<file path="src/rtl/output_buffer_unit.sv">
// output_buffer_unit: buffered terminal output unit for the ASIP16 CU.
// Values arrive over a four-phase out_req/out_ack handshake, are queued in a
// DEPTH-entry FIFO with their display format, and are drained one at a time
// by a print FSM that pulses disp_valid for each printed entry.
// Optional macro OUT_FLUSH_EN adds a synchronous active-high flush input.
module output_buffer_unit #(
  parameter int unsigned DW    = 16,
  parameter int unsigned DEPTH = 4,
  parameter int unsigned GAP   = 0
) (
  input  logic                       clk,
  input  logic                       rst_b,
`ifdef OUT_FLUSH_EN
  input  logic                       flush,
`endif
  input  logic                       out_req,
  input  logic [DW-1:0]              out_data,
  input  logic [1:0]                 out_fmt,
  output logic                       out_ack,
  output logic                       full,
  output logic                       busy,
  output logic [$clog2(DEPTH+1)-1:0] count,
  output logic                       disp_valid,
  output logic [DW-1:0]              disp_data,
  output logic [1:0]                 disp_fmt
);

  localparam int unsigned PW = $clog2(DEPTH);
  localparam int unsigned CW = $clog2(DEPTH+1);

  typedef enum logic {A_IDLE, A_ACK} a_state_t;
  typedef enum logic [1:0] {D_IDLE, D_EMIT, D_GAP} d_state_t;

  a_state_t       a_state, a_next;
  d_state_t       d_state, d_next;
  logic [DW+1:0]  mem [DEPTH];
  logic [PW-1:0]  wr_ptr, rd_ptr;
  logic [CW-1:0]  cnt, cnt_next;
  logic           full_r;
  logic           push, pop, flush_i;
  logic [7:0]     gap_cnt, gap_next;
  logic [DW-1:0]  hold_data;
  logic [1:0]     hold_fmt;

`ifdef OUT_FLUSH_EN
  assign flush_i = flush;
`else
  assign flush_i = 1'b0;
`endif

  // Accept FSM: one push per handshake; a flushed push is still acknowledged
  always_comb begin
    a_next = a_state;
    push   = 1'b0;
    case (a_state)
      A_IDLE: if (out_req && !full_r) begin
        push   = !flush_i;
        a_next = A_ACK;
      end
      A_ACK:  if (!out_req) a_next = A_IDLE;
      default: a_next = A_IDLE;
    endcase
  end

  // Drain FSM: pop head, emit for one cycle, then optionally idle GAP cycles
  always_comb begin
    d_next   = d_state;
    pop      = 1'b0;
    gap_next = gap_cnt;
    case (d_state)
      D_IDLE: if (cnt != '0 && !flush_i) begin
        pop    = 1'b1;
        d_next = D_EMIT;
      end
      D_EMIT: begin
        if (GAP == 0) begin
          d_next = D_IDLE;
        end else begin
          gap_next = 8'(GAP - 1);
          d_next   = D_GAP;
        end
      end
      D_GAP: begin
        if (gap_cnt == '0) d_next = D_IDLE;
        else               gap_next = gap_cnt - 8'd1;
      end
      default: d_next = D_IDLE;
    endcase
  end

  // Occupancy after this cycle's push/pop
  always_comb begin
    cnt_next = cnt;
    if (push && !pop)      cnt_next = cnt + CW'(1);
    else if (pop && !push) cnt_next = cnt - CW'(1);
  end

  // State registers for both FSMs and the gap counter
  always_ff @(posedge clk or negedge rst_b) begin
    if (!rst_b) begin
      a_state <= A_IDLE;
      d_state <= D_IDLE;
      gap_cnt <= '0;
    end else begin
      a_state <= a_next;
      d_state <= d_next;
      gap_cnt <= gap_next;
    end
  end

  // FIFO pointers, occupancy and registered full flag
  always_ff @(posedge clk or negedge rst_b) begin
    if (!rst_b) begin
      wr_ptr <= '0;
      rd_ptr <= '0;
      cnt    <= '0;
      full_r <= 1'b0;
    end else if (flush_i) begin
      wr_ptr <= '0;
      rd_ptr <= '0;
      cnt    <= '0;
      full_r <= 1'b0;
    end else begin
      if (push) wr_ptr <= wr_ptr + PW'(1);
      if (pop)  rd_ptr <= rd_ptr + PW'(1);
      cnt    <= cnt_next;
      full_r <= (cnt_next == CW'(DEPTH));
    end
  end

  // FIFO storage, written on accepted pushes only
  always_ff @(posedge clk) begin
    if (push) mem[wr_ptr] <= {out_fmt, out_data};
  end

  // Holding register doubles as the displayed value; it changes only on pop,
  // which coincides with entry into D_EMIT
  always_ff @(posedge clk or negedge rst_b) begin
    if (!rst_b) begin
      hold_data <= '0;
      hold_fmt  <= '0;
    end else if (pop) begin
      {hold_fmt, hold_data} <= mem[rd_ptr];
    end
  end

`ifndef SYNTHESIS
  // Simulation print of the entry being emitted
  always_ff @(posedge clk) begin
    if (rst_b && d_state == D_EMIT) begin
      case (hold_fmt)
        2'b00:   $display("[OUTPUT_UNIT] OUT> %0d", hold_data);
        2'b01:   $display("[OUTPUT_UNIT] OUT> 0x%h", hold_data);
        2'b10:   $display("[OUTPUT_UNIT] OUT> 0b%b", hold_data);
        default: $display("[OUTPUT_UNIT] OUT> %0d", $signed(hold_data));
      endcase
    end
  end
`endif

  assign out_ack    = (a_state == A_ACK);
  assign full       = full_r;
  assign count      = cnt;
  assign busy       = (cnt != '0) || (d_state != D_IDLE);
  assign disp_valid = (d_state == D_EMIT);
  assign disp_data  = hold_data;
  assign disp_fmt   = hold_fmt;

endmodule

</file>
<file path="config.mk">
export PLATFORM = ihp-sg13g2
export DESIGN_NAME = output_buffer_unit
export DESIGN_NICKNAME = d
export VERILOG_FILES = /design/src/rtl/output_buffer_unit.sv
export SDC_FILE = /design/constraint.sdc
export NUM_CORES = 1
export LEC_CHECK = 0
export ABC_AREA = 1
export BUFFER_PORTS_ARGS = -buffer_cell sg13g2_buf_2
export CAP_MARGIN = 0
export CELL_PAD_IN_SITES_DETAIL_PLACEMENT = 0
export CELL_PAD_IN_SITES_GLOBAL_PLACEMENT = 1
export CORE_MARGIN = 20
export CORE_UTILIZATION = 50
export DETAILED_ROUTE_END_ITERATION = 8
export GPL_ROUTABILITY_DRIVEN = 0
export MAX_ROUTING_LAYER = Metal4
export PLACE_DENSITY = 0.93
export SYNTH_ARGS = -nofsm -noshare
export SYNTH_HDL_FRONTEND = slang
export SYNTH_SLANG_ARGS = --single-unit
</file>
<file path="constraint.sdc">
create_clock -name clk -period 1.5 [get_ports clk]
set_input_delay 0.15 -clock clk [delete_from_list [all_inputs] [get_ports clk]]
set_output_delay 0.15 -clock clk [all_outputs]
set_load 0.03 [all_outputs]
</file>
==> impl_metrics.toml <==
[run_status]
status = "finished, violations left"
violations = "max-fanout violations"

[power_and_ir_drop]
p_switching_w = 0.002849
power_frac_comb_pct = 28.5
switching_share_pct = 27.73
intPower_w = 0.007424
seqPwrFrac_pct = 56.9
powerDensity_nw_per_um2 = 1072
pwr-share-clk_pct = 14.5
power.leakage_nw = 446.8
worst_ir_drop_vdd_mv = 24.86

[critical_path]
path_class = "primary input to flop"
slowest_stage = "nand3_1"
crit_path_start_kind = "primary input"
cp_slowest_stage_delay_ns = 0.38
crit_fanout = 8
end_kind = "flop"
cp.arrival_ns = 1.50
crit_buf_inv = 4
crit_required_ns = 1.71
crit_chain = "dlygate4sd3_1, buf_2, inv_4, nor3_2, nand3_1, buf_1, o21ai_1"
reg2reg_slack_ns = 0.23
r2r-end = "mem[3][9]"
r2r-start = "full"
r2r.worst_path.cells = 4
path_delay_family = "buffers and inverters"

[routing]
wl_metal2_um = 7411
vias = 3443
dr_wl_metal3_um = 6212
drtAntennaViolNets = 0
wl_metal4_um = 217
drt_iter0_markers = 203
wl_per_cell_um = 21.90
wl_um = 13840
drc = 0
vias_per_cell = 5.448
drtPass1Iterations = 4

[synthesis]
synth_flop_cell = "dfrbpq_1"
synth.largest_area_cell = "dfrbpq_1"
ys_types = 22
yosys_warnings = 1
synthesis.area_um2 = 8234
postSynthAreaPerCell_um2 = 17.67
yosys-top-cells-area = "dfrbpq_1 59%, o21ai_1 14%, nand2_1 7.2%"
yosysMostFrequentCell = "o21ai_1"
yosysSeqAreaShare_pct = 59.50
synthTopCellsByCount = "127 x o21ai_1, 100 x dfrbpq_1, 82 x nand2_1, 46 x inv_1"
synth_seq_cells = 100
synth_top_cell_area_share_pct = 59.50
synthCells = 466

[final_layout]
fill_cells = 860
diodes = 0
area_delta_synth_final_pct = 16.39
drive_gt1_share_pct = 12.18
nets = 643
finish.utilization_pct = 59.95
final_area_um2 = 9584

[clock_network]
cts_sinks = 100
clock_path_buffers = 2
clk_pin_slew_worst_paths_ns = 0.04
numCtsBuffers = 17
root_buffer = "buf_4"
cts_tree = "done"
cts_setup_buffers = 0
cts_htree_levels = 4
clock_latency_ns = 0.34
cts_hold_buffers = 1
post_cts_resized = 0

[die]
taps = 0
num_rows = 33
io_pins = 46
die_h_um = 168.3
coreArea_um2 = 15990
die-area_um2 = 28330
start_util_pct = 51.50
die_w_um = 168.3

[place]
io_buffer_count = 45
placed_area_um2 = 9110
hpwl_um = 10680
dpl_worst_slack_ns = 0.2117

[global_route]
antenna_found_initial = 0
grt.total_usage_pct = 9.529
grt_pass1_wl_um = 22190
grt_max_degree = 17
grt_pass1_vias = 3532
overflow = 0

[sta]
clock_skew_ns = 0.003936
max_slew_margin_pct = 85.29
fin_crit_sh_pct = 86.27
setup_slack_ns = 0.2060
tightest_slew_ns = 0.3688
hold_ws_ns = 0.04646
hold_violations = 0
maxSlewViolCount = 0
drv_fanout = 1
finalCriticalPeriod_ns = 1.294
finalSetupViolations = 0
tns_ns = 0
rsz0062_at_grt = "no"
clock.fmax_mhz = 772.8

[hold_path]
min_path_type = "primary input to asynchronous set/reset pin"

[job]
max_cap_violations = 0
==> worst reg2reg max path: stages (launching register included) <==
cell and delay, ns:
dfrbpq_1 0.20, nor3_2 0.21, nand3_1 0.38, buf_1 0.23, o21ai_1 0.11
==> worst max-delay path by stage <==
stage	from	to	cells past startpoint
after floorplan	count[0]	disp_data[10]	5
after global placement	out_req	mem[3][9]	6
final	out_req	mem[3][9]	7
after detailed placement	out_req	mem[0][8]	6
after CTS	out_req	mem[0][8]	7
after global routing	out_ack	mem[0][8]	4
==> logic make-up after synthesis <==
logic type / synth area share, %
AO/OA/AOI/OAI: 16.31
multiplexers: 3.967
AND/OR/NAND/NOR: 11.19
other: 0.08814
flip-flops: 59.50
XOR/XNOR: 0.7052
buffers and inverters: 8.242
==> layout by cell type (no fill, tap or decap), types with 2 or more instances in the layout <==
cell type	count
buf_4	2
o21ai_1	127
a21oi_1	21
nand2_1	82
buf_1	39
tiehi	72
nand3_1	8
nor2_2	2
nor2_1	21
dfrbpq_1	100
inv_1	58
mux2_1	18
buf_8	16
buf_2	53
nor2b_1	2
xnor2_1	4
==> power by group through the flow <==
| stage | registers [W] | logic (W) | clock network [W] |
|---|---|---|---|
| 2_1_floorplan | 0.00601 | 0.00195 | 0 |
| 3_3_place_gp | 0.00587 | 0.00281 | 0 |
| 3_5_place_dp | 0.00589 | 0.00293 | 0 |
| 4_1_cts | 0.00586 | 0.00294 | 0.00152 |
| 5_1_grt | 0.00594 | 0.00328 | 0.00162 |
| 6_report | 0.00585 | 0.00293 | 0.00149 |
==> metrics by stage <==
stage          power [W]  cells
6_report         0.01027    632
5_1_grt          0.01085    632
4_1_cts          0.01032    632
3_5_place_dp    0.008823    602
3_3_place_gp    0.008676    602
2_1_floorplan   0.007968    537
==> layer usage <==
| layer | track usage (%) | part of all wire (%) |
|---|---|---|
| Metal5 | - | 0 |
| Metal3 | 10.95 | 45 |
| Metal2 | 17.19 | 54 |
| Metal4 | 0 | 1.6 |
==> state kept, by name (all words and copies together) (netlist names) <==
name / flops
full: 1
mem: 72
disp_fmt: 2
out_ack: 1
rd_ptr: 2
wr_ptr: 2
disp_data: 16
count: 3
d_state: 1
==> cell type report <==
class,instances,area [µm²],area share (%)
Tie cell,72,522.5,5.452
Inverter,47,261.3,2.726
Timing Repair Buffer,94,794.7,8.292
Clock buffer,17,391.9,4.089
Sequential cell,100,4899,51.12
Clock inverter,12,65.32,0.6816
Multi-Input combinational cell,290,2649,27.64
(Power assumes the default switching activity.)
